===== src/rtl/dtw_ref_mem_ctrl_pkg.sv =====
// -----------------------------------------------------------------------------
// dtw_ref_mem_ctrl_pkg
// Shared definitions for the DTW reference memory controller: default
// parameter values and the controller FSM state encoding.
// No ports (package).
// -----------------------------------------------------------------------------
package dtw_ref_mem_ctrl_pkg;

    localparam int DEF_WIDTH   = 16;  // reference sample width
    localparam int DEF_PTR_WID = 18;  // reference memory address width

    typedef enum logic [1:0] {
        ST_IDLE = 2'd0,
        ST_LOAD = 2'd1,
        ST_READ = 2'd2
    } state_t;

endpackage


===== src/rtl/dtw_ref_rd_fifo.sv =====
// -----------------------------------------------------------------------------
// dtw_ref_rd_fifo
// Two-entry FIFO with valid/ready on both sides. Buffers memory read data so
// the read stream can stall without losing samples.
// Ports:
//   clk, rst_n            clock, asynchronous active-low reset
//   s_data/s_valid/s_ready write side
//   m_data/m_valid/m_ready read side (m_data is the head entry, stable while
//                          m_valid=1 and m_ready=0)
// -----------------------------------------------------------------------------
module dtw_ref_rd_fifo #(
    parameter int W = 17
) (
    input  logic         clk,
    input  logic         rst_n,
    input  logic [W-1:0] s_data,
    input  logic         s_valid,
    output logic         s_ready,
    output logic [W-1:0] m_data,
    output logic         m_valid,
    input  logic         m_ready
);

    logic [W-1:0] entry [2];
    logic         wr_ptr;
    logic         rd_ptr;
    logic [1:0]   count;
    logic         push;
    logic         pop;

    assign s_ready = (count != 2'd2);
    assign m_valid = (count != 2'd0);
    assign m_data  = entry[rd_ptr];
    assign push    = s_valid && s_ready;
    assign pop     = m_valid && m_ready;

    always_ff @(posedge clk or negedge rst_n) begin
        if (!rst_n) begin
            // NOTE: storage is reset too, so m_data reads 0 while in reset.
            for (int i = 0; i < 2; i++) entry[i] <= '0;
            wr_ptr <= 1'b0;
            rd_ptr <= 1'b0;
            count  <= 2'd0;
        end else begin
            if (push) begin
                entry[wr_ptr] <= s_data;
                wr_ptr        <= ~wr_ptr;
            end
            if (pop) rd_ptr <= ~rd_ptr;
            count <= count + {1'b0, push} - {1'b0, pop};
        end
    end

endmodule


===== src/rtl/dtw_ref_mem_ctrl.sv =====
// -----------------------------------------------------------------------------
// dtw_ref_mem_ctrl
// Loads a reference sequence from a valid/ready stream into an external
// dual-port memory (port A write, port B read-only, 1-cycle read latency)
// and streams it back out on request with full throughput.
// Ports:
//   clk, rst_n                      clock, asynchronous active-low reset
//   load_start, rd_start, ref_len   operation requests; ref_len sampled on load
//   s_data/s_valid/s_ready          load stream
//   m_data/m_valid/m_ready/m_last   read stream
//   mem_wen_a/mem_addr_a/mem_din_a  memory write port
//   mem_addr_b/mem_dout_b           memory read port
//   busy, ref_loaded, loaded_len    status
//   done, err                       one-cycle completion / rejection pulses
// -----------------------------------------------------------------------------
module dtw_ref_mem_ctrl
    import dtw_ref_mem_ctrl_pkg::*;
#(
    parameter int WIDTH   = DEF_WIDTH,
    parameter int PTR_WID = DEF_PTR_WID
) (
    input  logic               clk,
    input  logic               rst_n,
    input  logic               load_start,
    input  logic               rd_start,
    input  logic [PTR_WID:0]   ref_len,
    input  logic [WIDTH-1:0]   s_data,
    input  logic               s_valid,
    output logic               s_ready,
    output logic [WIDTH-1:0]   m_data,
    output logic               m_valid,
    input  logic               m_ready,
    output logic               m_last,
    output logic               mem_wen_a,
    output logic [PTR_WID-1:0] mem_addr_a,
    output logic [WIDTH-1:0]   mem_din_a,
    output logic [PTR_WID-1:0] mem_addr_b,
    input  logic [WIDTH-1:0]   mem_dout_b,
    output logic               busy,
    output logic               ref_loaded,
    output logic [PTR_WID:0]   loaded_len,
    output logic               done,
    output logic               err
);

    localparam logic [PTR_WID:0] ONE     = {{PTR_WID{1'b0}}, 1'b1};
    localparam logic [PTR_WID:0] MAX_LEN = {1'b1, {PTR_WID{1'b0}}};

    state_t           state, state_nxt;
    // Counters are one bit wider than the address so a full-depth
    // reference (2^PTR_WID samples) still reaches its end count.
    logic [PTR_WID:0] wr_ptr;
    logic [PTR_WID:0] tgt_len;
    logic [PTR_WID:0] rd_addr;
    logic             rd_pend;    // port-B read issued last cycle
    logic             pend_last;  // that read was the final sample

    logic             len_ok, load_go, rd_go, start_bad;
    logic             beat, load_end, read_end, pop, issue;
    logic [1:0]       occ_hold;
    logic [2:0]       occ;

    logic             f_in_ready, f_out_valid;
    logic [WIDTH:0]   f_out_data;

    assign len_ok    = (ref_len != '0) && (ref_len <= MAX_LEN);
    // Load has priority; a simultaneous rd_start is simply dropped.
    assign load_go   = (state == ST_IDLE) && load_start && len_ok;
    assign rd_go     = (state == ST_IDLE) && !load_start && rd_start && ref_loaded;
    assign start_bad = (state == ST_IDLE) &&
                       ((load_start && !len_ok) || (!load_start && rd_start && !ref_loaded));

    assign beat      = (state == ST_LOAD) && s_valid;
    assign load_end  = beat && (wr_ptr == tgt_len - ONE);

    assign pop       = f_out_valid && m_ready;
    assign read_end  = pop && f_out_data[WIDTH];

    // Credit check: FIFO entries that survive this cycle plus the read in
    // flight must leave room for the read issued now. Counting the current
    // pop as freed space is what keeps the stream bubble-free at m_ready=1.
    assign occ_hold  = !f_in_ready ? 2'd2 : (f_out_valid ? 2'd1 : 2'd0);
    assign occ       = {1'b0, occ_hold} + {2'b0, rd_pend} - {2'b0, pop};
    assign issue     = (state == ST_READ) && (rd_addr != loaded_len) && (occ < 3'd2);

    always_comb begin
        // NOTE: every output gets a default first so no latch is inferred.
        state_nxt  = state;
        busy       = (state != ST_IDLE);
        s_ready    = (state == ST_LOAD);
        mem_wen_a  = beat;
        mem_addr_a = wr_ptr[PTR_WID-1:0];
        mem_din_a  = beat ? s_data : '0;
        mem_addr_b = rd_addr[PTR_WID-1:0];
        unique case (state)
            ST_IDLE: begin
                if (load_go)    state_nxt = ST_LOAD;
                else if (rd_go) state_nxt = ST_READ;
            end
            ST_LOAD: if (load_end) state_nxt = ST_IDLE;
            ST_READ: if (read_end) state_nxt = ST_IDLE;
            default: state_nxt = ST_IDLE;
        endcase
    end

    always_ff @(posedge clk or negedge rst_n) begin
        if (!rst_n) begin
            state      <= ST_IDLE;
            wr_ptr     <= '0;
            tgt_len    <= '0;
            rd_addr    <= '0;
            rd_pend    <= 1'b0;
            pend_last  <= 1'b0;
            ref_loaded <= 1'b0;
            loaded_len <= '0;
            done       <= 1'b0;
            err        <= 1'b0;
        end else begin
            // NOTE: non-blocking assignments so every register samples
            // pre-edge values regardless of statement order.
            state     <= state_nxt;
            done      <= load_end || read_end;
            err       <= start_bad;
            rd_pend   <= issue;
            pend_last <= issue && (rd_addr == loaded_len - ONE);

            if (load_go) begin
                wr_ptr     <= '0;
                tgt_len    <= ref_len;
                ref_loaded <= 1'b0;
            end else if (beat) begin
                wr_ptr <= wr_ptr + ONE;
            end

            if (load_end) begin
                ref_loaded <= 1'b1;
                loaded_len <= tgt_len;
            end

            if (rd_go)      rd_addr <= '0;
            else if (issue) rd_addr <= rd_addr + ONE;
        end
    end

    dtw_ref_rd_fifo #(.W(WIDTH + 1)) u_rd_fifo (
        .clk     (clk),
        .rst_n   (rst_n),
        .s_data  ({pend_last, mem_dout_b}),
        .s_valid (rd_pend),
        .s_ready (f_in_ready),
        .m_data  (f_out_data),
        .m_valid (f_out_valid),
        .m_ready (m_ready)
    );

    assign m_data  = f_out_data[WIDTH-1:0];
    assign m_valid = f_out_valid;
    assign m_last  = f_out_valid && f_out_data[WIDTH];

endmodule


===== config.mk =====
export PLATFORM = ihp-sg13g2
export DESIGN_NAME = dtw_ref_mem_ctrl
export DESIGN_NICKNAME = d
export VERILOG_FILES = /design/src/rtl/dtw_ref_mem_ctrl_pkg.sv /design/src/rtl/dtw_ref_rd_fifo.sv /design/src/rtl/dtw_ref_mem_ctrl.sv
export SDC_FILE = /design/constraint.sdc
export NUM_CORES = 1
export LEC_CHECK = 0
export BUFFER_PORTS_ARGS = -buffer_cell sg13g2_buf_2
export CAP_MARGIN = 10
export CORE_AREA = 20 20 183 218
export CTS_BUF_LIST = sg13g2_buf_16
export CTS_CLUSTER_DIAMETER = 60
export DETAILED_ROUTE_END_ITERATION = 10
export DIE_AREA = 0 0 203 238
export SYNTH_ARGS = -nofsm -noshare
export SYNTH_HDL_FRONTEND = slang
export SYNTH_SLANG_ARGS = --single-unit

===== constraint.sdc =====
create_clock -name clk -period 2.2 [get_ports clk]
set_input_delay 0 -clock clk [delete_from_list [all_inputs] [get_ports clk]]
set_output_delay 0 -clock clk [all_outputs]
set_load 0.05 [all_outputs]

==> results of run 1 <==
-- cell usage in the layout (no fill, tap or decap), drive strengths merged --
master,n
nor2,60
and4,5
nand3,17
buf,250
mux2,99
nor4,21
nand3b,7
dfrbpq,121
or4,2
nand2b,6
a221oi,2
or2,2
o21ai,17
or3,8
a21o,4
nand4,14
nor2b,14
xor2,19
and2,27
xnor2,63
dlygate4sd3,40
nor3,24
and3,6
a21oi,8
a22oi,4
nand2,24
inv,33
-- cell type report --
type / instances / area (um2) / share of cell area
flip-flops and latches: 121 / 5930 / 0.364
multi-input cells: 453 / 5570 / 0.342
clock inverters: 7 / 38.1 / 0.00234
inverters: 26 / 142 / 0.00868
repair buffers: 241 / 2400 / 0.147
clock buffers: 49 / 2220 / 0.136
-- power by group through the flow --
stage | sequential, mW | combinational (mW) | clock (mW)
5_1_grt | 3.98 | 2.62 | 4.43
3_5_place_dp | 3.95 | 2.37 | 0
2_1_floorplan | 3.83 | 1.94 | 0
3_3_place_gp | 3.95 | 2.35 | 0
6_report | 3.94 | 2.42 | 4.27
4_1_cts | 3.94 | 2.43 | 4.30
-- stage by stage --
stage / cell area, um2 / hold slack [ns] / cells / power [mW]
floorplan: 12500 / 0.0970 / 681 / 5.77
global placement: 13400 / 0.189 / 801 / 6.30
CTS: 16300 / 0.0796 / 897 / 10.7
finish: 16300 / 0.0948 / 897 / 10.6
global route: 16300 / 0.0908 / 897 / 11.0
detailed placement: 13400 / 0.196 / 801 / 6.32
-- flip-flops by register name, indices dropped and copies added (netlist names), 2 cells and up --
| name | flops |
|---|---|
| state | 2 |
| u_rd_fifo.entry | 34 |
| loaded_len | 19 |
| wr_ptr | 19 |
| tgt_len | 19 |
| rd_addr | 19 |
| u_rd_fifo.count | 2 |
-- layer usage --
layer   routed length (um)  share of wire  vias to the layer above
Metal1                   -              -                     2799
Metal2               13300           0.51                     2342
Metal3               12100           0.47                       59
Metal4                 546          0.021                        0
Metal5                   0              0                        -
-- worst reg2reg max path, stage delays in order (launching register included) --
cell,delay [ns]
dfrbpq_1,0.23
nor4_2,0.27
nand4_1,0.17
buf_1,0.16
mux2_2,0.17
nand2_1,0.05
nor4_1,0.17
nand4_1,0.14
buf_2,0.15
buf_1,0.18
mux2_1,0.16
-- timing repair --
item	in CTS	in global routing
hold buffers	40	0
hold endpoints to repair	60	0
setup buffers	0	0
-- worst min-delay path by stage --
stage	from	endpoint	slack, ns	cells past startpoint
2_1_floorplan	rst_n	done$_DFF_PN0_	0.1	0
3_3_place_gp	ref_len[18]	tgt_len[18]$_DFFE_PN0P_	0.19	3
3_5_place_dp	ref_len[18]	tgt_len[18]$_DFFE_PN0P_	0.20	3
4_1_cts	s_valid	wr_ptr[0]$_DFFE_PN0P_	0.08	4
5_1_grt	s_valid	wr_ptr[0]$_DFFE_PN0P_	0.09	4
6_report	s_valid	wr_ptr[0]$_DFFE_PN0P_	0.09	4
-- cells by family after synthesis --
family,after synthesis
compound gates,35
buf+inv,107
simple gates,237
xor+xnor,82
flops,121
mux,99
==> metrics.cfg, run 1 <==
[status]
status=complete, but fails checks
violations=fanout limit

[setup_path]
crit_chain=nor4_2 > nand4_1 > buf_1 > mux2_2 > nand2_1 > nor4_1 > nand4_1 > buf_2 > buf_1 > mux2_1
critical-path-top-delay-family=simple AND/OR/NAND/NOR gates
path_depth=10
end_kind=flop
worstPathRequired_ns=2.36
critPathMaxFanout=8
r2r_cells=10
crit_path_start_kind=flop
cp-startpoint=tgt_len[0]$_DFFE_PN0P_
arrival_ns=2.14
r2r_setup_slack_ns=0.22
worst_r2r_startpoint=tgt_len[0]$_DFFE_PN0P_
critical_path.max_stage_delay_ns=0.27
timing.rr.end=loaded_len[14]$_DFFE_PN0P_
crit_path_end=loaded_len[14]$_DFFE_PN0P_
crit_type=reg -> reg
critPathBufInv=3
crit_slowest_cell=nor4_2

[routing]
route.vias.total=5200
drc=0
ant_nets=0
drt-initial-drc-count=178
drtPass1Iterations=5
drt-vias-per-instance=5.80
wl_per_cell_um=28.9
wl_mm=25.9

[clocking]
cts_tree=built
cts_root_buf=buf_16
cts_sinks=121
cts_inserted_buffers=49
clockBufferDepth=3
cts_resized=0
cts.reportedPaths.clkPinSlew_ns=0.02
clk_latency_ns=0.29
htree_levels=5

[synth]
ys_seq_elements=121
synthXorXnorAreaFrac=0.0953
synthFlopType=dfrbpq_1
synth_commonest_cells=121 x dfrbpq_1, 92 x mux2_1, 63 x buf_1, 63 x xnor2_1, 60 x nor2_1
synth_comb_area_leader=simple AND/OR/NAND/NOR gates
avgSynthCellArea_um2=18.3
synthTopCellsByArea=dfrbpq_1 47%, mux2_1 13%, xnor2_1 7.3%
netlist_area_um2=12500
yosys.cell_types.count=33
synth_area_leader_cell=dfrbpq_1
netlist_instances=681
synth_top_cell_area_share=0.475
synthMuxAreaShare=0.145
synth_most_common_cell=dfrbpq_1
synth_compound_area_frac=0.0280
ys_seq_area_frac=0.475
synthSimpleGateAreaFrac=0.178
yosys_warnings=1
synth_nets=738

[die]
start_util=0.398
fp.dieArea_um2=48300
coreArea_um2=31400
tap_cells=0
die_x_um=203
rows=51
io_pins=152
dieHeight_um=238

[timing]
rsz0062_at_grt=false
slew_viol_final=0
slew_headroom=0.867
fmax_ghz=0.506
setup_tns_ns=0
fin_crit_ns=1.98
final-hold-violation-count=0
drv_fanout=1
min_period_over_period=0.899
worst_pin_slew_ns=0.334
worst_slack_ns=0.223
finalSetupViolations=0
fin_skew_ns=0.0107

[placement]
gp_congestion=0.607
port_buffers=151
hpwl_mm=19.7
place_ws_ns=0.258

[power_and_ir_drop]
p_leak_nw=1090
switching_share=0.252
p_clk_frac=0.402
p_per_area_nw_per_um2=652
p_seq_frac=0.371
cellInternalPower_mw=7.95
comb_power_share=0.228
peakVddDrop_mv=6.66
power_switching_mw=2.68

[layout]
diodes=0
drive_gt1_frac=0.246
finalNetCount=949
area_growth_syn_to_layout_pct=30.5
fin_util=0.520
fillers=1666

[run]
cap_viol_max_count=0

[global_route]
grt_use_metal3=0.122
grt_use_metal4=0.00234
grt-ovfl-total=0
grt_pass1_vias=5626
use_metal2=0.169
antenna_found_initial=0
grt_max_degree=17
grt_pass1_wl_mm=39.8
grt_use_total=0.0721
top_usage_layer=Metal2

[min_path]
hold_class=in -> reg

Power figures use the tool's default switching activity.
==> run 2, diff against run 1 <==
Settings changed: CORE_AREA 20 20 183 218 to 20 20 166 198, DIE_AREA 0 0 203 238 to 0 0 186 218, PLACE_DENSITY set to 0.73.
==> metrics.cfg, run 2 (synthesized netlist as in run 1, its figures left out) <==
[layout]
multi_input_area_um2=5570
final_cell_mix=156 x buf_2, 121 x dfrbpq_1, 92 x mux2_1
final_common_cell=buf_2
drive_gt1_frac=0.246
top_register=u_rd_fifo.entry
fillers=1136
largest_reg_flops=34
instances_no_fill=894
regArea_um2=5930
finalNetCount=946
diodes=0
area_growth_syn_to_layout_pct=30.3

[clocking]
cts.reportedPaths.clkPinSlew_ns=0.02
htree_levels=5
postCtsSetupBuffers=0
cts_inserted_buffers=49
cts_root_buf=buf_16
cts_tree=built
clockBufferDepth=3
cts_sinks=121
clk_latency_ns=0.28

[min_path]
hold_class=in -> reg
hold_depth=4
min_to=rd_addr[14]$_DFFE_PN0P_
worstHoldStart=rd_start

[die]
dieHeight_um=218
io_pins=152
die_x_um=186
coreArea_um2=25300
rows=46
start_util=0.494
tap_cells=0
fp.dieArea_um2=40500

[status]
violations=fanout limit
status=complete, but fails checks

[timing]
fmax_ghz=0.481
worst_pin_slew_ns=0.368
finalSetupViolations=0
fin_skew_ns=0.00453
final-hold-violation-count=0
fin_crit_ns=2.08
holdWs_ns=0.171
setup_tns_ns=0
slew_headroom=0.853
min_period_over_period=0.945
slew_viol_final=0
rsz0062_at_grt=false
drv_fanout=1

[setup_path]
crit_slowest_cell=nor4_2
crit_chain=nor4_2 > nand4_1 > buf_1 > mux2_2 > nand2_1 > nor4_1 > nand4_1 > buf_1 > buf_1 > mux2_1
crit_type=reg -> reg
critical-path-top-delay-family=simple AND/OR/NAND/NOR gates
r2r_cells=10
crit_path_start_kind=flop
worst_r2r_startpoint=tgt_len[0]$_DFFE_PN0P_
crit_path_frequent_cell=buf_1
r2r_setup_slack_ns=0.12
end_kind=flop
arrival_ns=2.24
critPathBufInv=3
critPathMaxFanout=8
worstPathRequired_ns=2.36
timing.rr.end=loaded_len[4]$_DFFE_PN0P_
critical_path.max_stage_delay_ns=0.26

[routing]
wl_per_cell_um=30.3
dr_wl_metal3_mm=11.8
drt-vias-per-instance=6.22
metal4_wirelength_mm=1.07
drt-initial-drc-count=384
drtPass1Iterations=5
route.vias.total=5560
wl_mm=27.1
drc=0
ant_nets=0
wl_metal2_mm=14.3

[placement]
dp.cells=798
gp_congestion=0.667
hpwl_mm=20.3
port_buffers=151

[global_route]
antenna_found_initial=0
grt_use_total=0.0893
grt_pass1_vias=5578
grt_pass1_wl_mm=41.2
grt-ovfl-total=0
grt_max_degree=17

[run]
cap_viol_max_count=0

[power_and_ir_drop]
p_leak_nw=726
peakVddDrop_mv=8.69
p_per_area_nw_per_um2=656
total_power_mw=10.7

run 2: cell count changes in the layout (fill, tap and decap cells not counted), sizes merged:
cell / delta
buf: -3
run 2: per-layer routing:
layer | global-route usage | part of all wire
Metal2 | 0.229 | 0.53
Metal4 | 0.00228 | 0.040
Metal5 | 0 | 0
Metal3 | 0.135 | 0.43
run 2: per-stage QoR:
stage | instance area, um2 | util | setup slack, ns
after floorplan | 12500 | - | 0.588
after detailed placement | 13400 | 0.528 | 0.249
after global routing | 16300 | 0.643 | 0.00277
after CTS | 16300 | 0.643 | 0.172
final | 16300 | 0.643 | 0.120
after global placement | 13400 | 0.528 | 0.256
run 2: worst reg2reg max path: cells and delay by family, from the launching register on:
kind,cells,stage delay (ns)
muxes,2,0.35
and+or+nand+nor,5,0.82
DFF,1,0.24
buffers and inverters,3,0.56
run 2: how the worst max path moves through the flow:
| stage | end | depth (start not counted) | start | slack, ns |
|---|---|---|---|---|
| 3_5_place_dp | loaded_len[1]$_DFFE_PN0P_ | 10 | tgt_len[1]$_DFFE_PN0P_ | 0.25 |
| 6_report | loaded_len[4]$_DFFE_PN0P_ | 10 | tgt_len[0]$_DFFE_PN0P_ | 0.12 |
| 5_1_grt | loaded_len[14]$_DFFE_PN0P_ | 10 | tgt_len[9]$_DFFE_PN0P_ | 0.003 |
| 3_3_place_gp | loaded_len[3]$_DFFE_PN0P_ | 10 | tgt_len[1]$_DFFE_PN0P_ | 0.26 |
| 4_1_cts | loaded_len[4]$_DFFE_PN0P_ | 10 | tgt_len[0]$_DFFE_PN0P_ | 0.17 |
| 2_1_floorplan | loaded_len[3]$_DFFE_PN0P_ | 11 | tgt_len[4]$_DFFE_PN0P_ | 0.59 |
run 2: cell type report:
cell class / instances / share of cell area
Clock inverter: 7 / 0.00234
Multi-Input combinational cell: 453 / 0.342
Timing Repair Buffer: 238 / 0.146
Inverter: 26 / 0.00870
Sequential cell: 121 / 0.364
Clock buffer: 49 / 0.137
run 2: timing repair:
item / in CTS / in global routing
hold buffers: 40 / 0
hold endpoints to repair: 59 / 0
gates resized for setup: 0 / 0
run 2: power by group:
group / switching (mW) / internal (mW)
sequential: 0.291 / 3.65
clock: 1.04 / 3.23
combinational: 1.39 / 1.07
total: 2.72 / 7.95
==> run 3, diff against run 2 <==
Settings changed: CTS_BUF_LIST sg13g2_buf_16 to not set.
==> metrics.cfg, run 3 (synthesized netlist as in run 1, its figures left out) <==
[status]
status=complete, but fails checks
violations=fanout limit

[clocking]
cts.reportedPaths.clkPinSlew_ns=0.02
postCtsSetupBuffers=0
cts_tree=built
clockBufferDepth=3
clk_latency_ns=0.36
htree_levels=5
cts_root_buf=buf_8
cts_sinks=121
cts_inserted_buffers=49

[routing]
wl_mm=26.6
ant_nets=0
drtPass1Iterations=5
drt-vias-per-instance=6.13
drt-initial-drc-count=363
drc=0
route.vias.total=5489
wl_per_cell_um=29.8

[timing]
finalSetupViolations=0
setup_tns_ns=0
fmax_ghz=0.495
rsz0062_at_grt=false
fin_skew_ns=0.00595
fin_crit_ns=2.02
drv_fanout=1
slew_headroom=0.855
final-hold-violation-count=0
worst_pin_slew_ns=0.364
min_period_over_period=0.918
slew_viol_final=0

[placement]
port_buffers=151
gp_congestion=0.667
hpwl_mm=20.3

[power_and_ir_drop]
switching_share=0.268
comb_power_share=0.260
power_switching_mw=2.51
p_per_area_nw_per_um2=603
p_seq_frac=0.420
cellInternalPower_mw=6.88
p_leak_nw=742
p_clk_frac=0.320
peakVddDrop_mv=8.21
total_power_mw=9.39

[setup_path]
crit_slowest_cell=nor4_2
arrival_ns=2.26
critPathMaxFanout=8
crit_path_frequent_cell=buf_1
worstPathRequired_ns=2.44
critical_path.max_stage_delay_ns=0.30
crit_chain=nor4_2 > nand4_1 > buf_1 > mux2_2 > nand2_1 > nor4_1 > nand4_1 > buf_1 > buf_1 > mux2_1
r2r_cells=10
end_kind=flop
crit_type=reg -> reg
crit_path_start_kind=flop

[layout]
fillers=1220
drive_gt1_frac=0.246
regArea_um2=5930
fin_util=0.616
finalNetCount=947
top_register=u_rd_fifo.entry
final_cell_mix=156 x buf_2, 121 x dfrbpq_1, 92 x mux2_1
largest_reg_flops=34
area_growth_syn_to_layout_pct=24.7
final_common_cell=buf_2
multi_input_area_um2=5570
diodes=0

[die]
tap_cells=0
die_x_um=186
io_pins=152
coreArea_um2=25300
fp.dieArea_um2=40500
start_util=0.494
rows=46
dieHeight_um=218

[min_path]
hold_class=in -> reg
hold_depth=4

[global_route]
grt_max_degree=17
grt_use_metal4=0.00163
grt-ovfl-total=0
top_usage_layer=Metal2
grt_pass1_vias=5573
grt_pass1_wl_mm=40.4
grt_use_total=0.0877
grt_use_metal3=0.133
antenna_found_initial=0
use_metal2=0.225

[run]
cap_viol_max_count=0

==> run 3: cell count changes in the layout (fill, tap and decap cells not counted) <==
| cell | before | now |
|---|---|---|
| dlygate4sd3_1 | 40 | 41 |
| buf_16 | 49 | 16 |
| buf_8 | 0 | 33 |
==> run 3: area by class of cell <==
cell class / count / share of cell area
multi-input combinational: 453 / 0.358
clock inverter: 7 / 0.00245
clock buffer: 49 / 0.0966
sequential: 121 / 0.381
timing repair buffer: 239 / 0.153
inverter: 26 / 0.00909
==> run 3: layer usage <==
metal	part of all wire	wire, um	vias to the layer above
Metal5	0	0	-
Metal4	0.042	1120	0
Metal3	0.43	11500	175
Metal2	0.53	14000	2501
Metal1	-	-	2813
==> run 3: final timing paths <==
check,startpoint,endpoint,slack [ns]
setup / recovery,tgt_len[4]$_DFFE_PN0P_,loaded_len[4]$_DFFE_PN0P_,0.18
min in group asynchronous,rst_n,wr_ptr[15]$_DFFE_PN0P_,0.24
max in group asynchronous,rst_n,tgt_len[7]$_DFFE_PN0P_,1.26
setup reg to reg,tgt_len[4]$_DFFE_PN0P_,loaded_len[4]$_DFFE_PN0P_,0.18
hold / removal,rd_start,rd_addr[14]$_DFFE_PN0P_,0.09
hold reg to reg,u_rd_fifo.wr_ptr$_DFFE_PN0P_,u_rd_fifo.wr_ptr$_DFFE_PN0P_,0.30
==> run 3: power by group through the flow <==
| stage | sequential [mW] | combinational [mW] | clock (mW) |
|---|---|---|---|
| floorplan | 3.83 | 1.94 | 0 |
| global placement | 3.93 | 2.33 | 0 |
| detailed placement | 3.96 | 2.38 | 0 |
| CTS | 3.94 | 2.45 | 3.03 |
| global route | 3.99 | 2.60 | 3.15 |
| finish | 3.94 | 2.44 | 3.01 |
==> run 3: worst max-delay path: cells and delay by family (launching register included) <==
family                 cells  cell delay, ns
and+or+nand+nor            5            0.79
muxes                      2            0.34
buffers and inverters      3            0.54
DFF                        1            0.23
==> run 3: per-stage QoR <==
step,setup slack [ns],instance area (um2),hold slack [ns],instances
2_1_floorplan,0.588,12500,0.0970,681
3_3_place_gp,0.256,13400,0.184,798
3_5_place_dp,0.249,13400,0.186,798
4_1_cts,0.226,15600,0.0659,895
5_1_grt,0.0362,15600,0.0934,895
6_report,0.180,15600,0.0917,895
==> run 3: timing repair <==
| action | in CTS | in global routing |
|---|---|---|
| hold buffers | 41 | 0 |
| gates resized for setup | 0 | 0 |
| endpoints found under the hold margin | 60 | 0 |
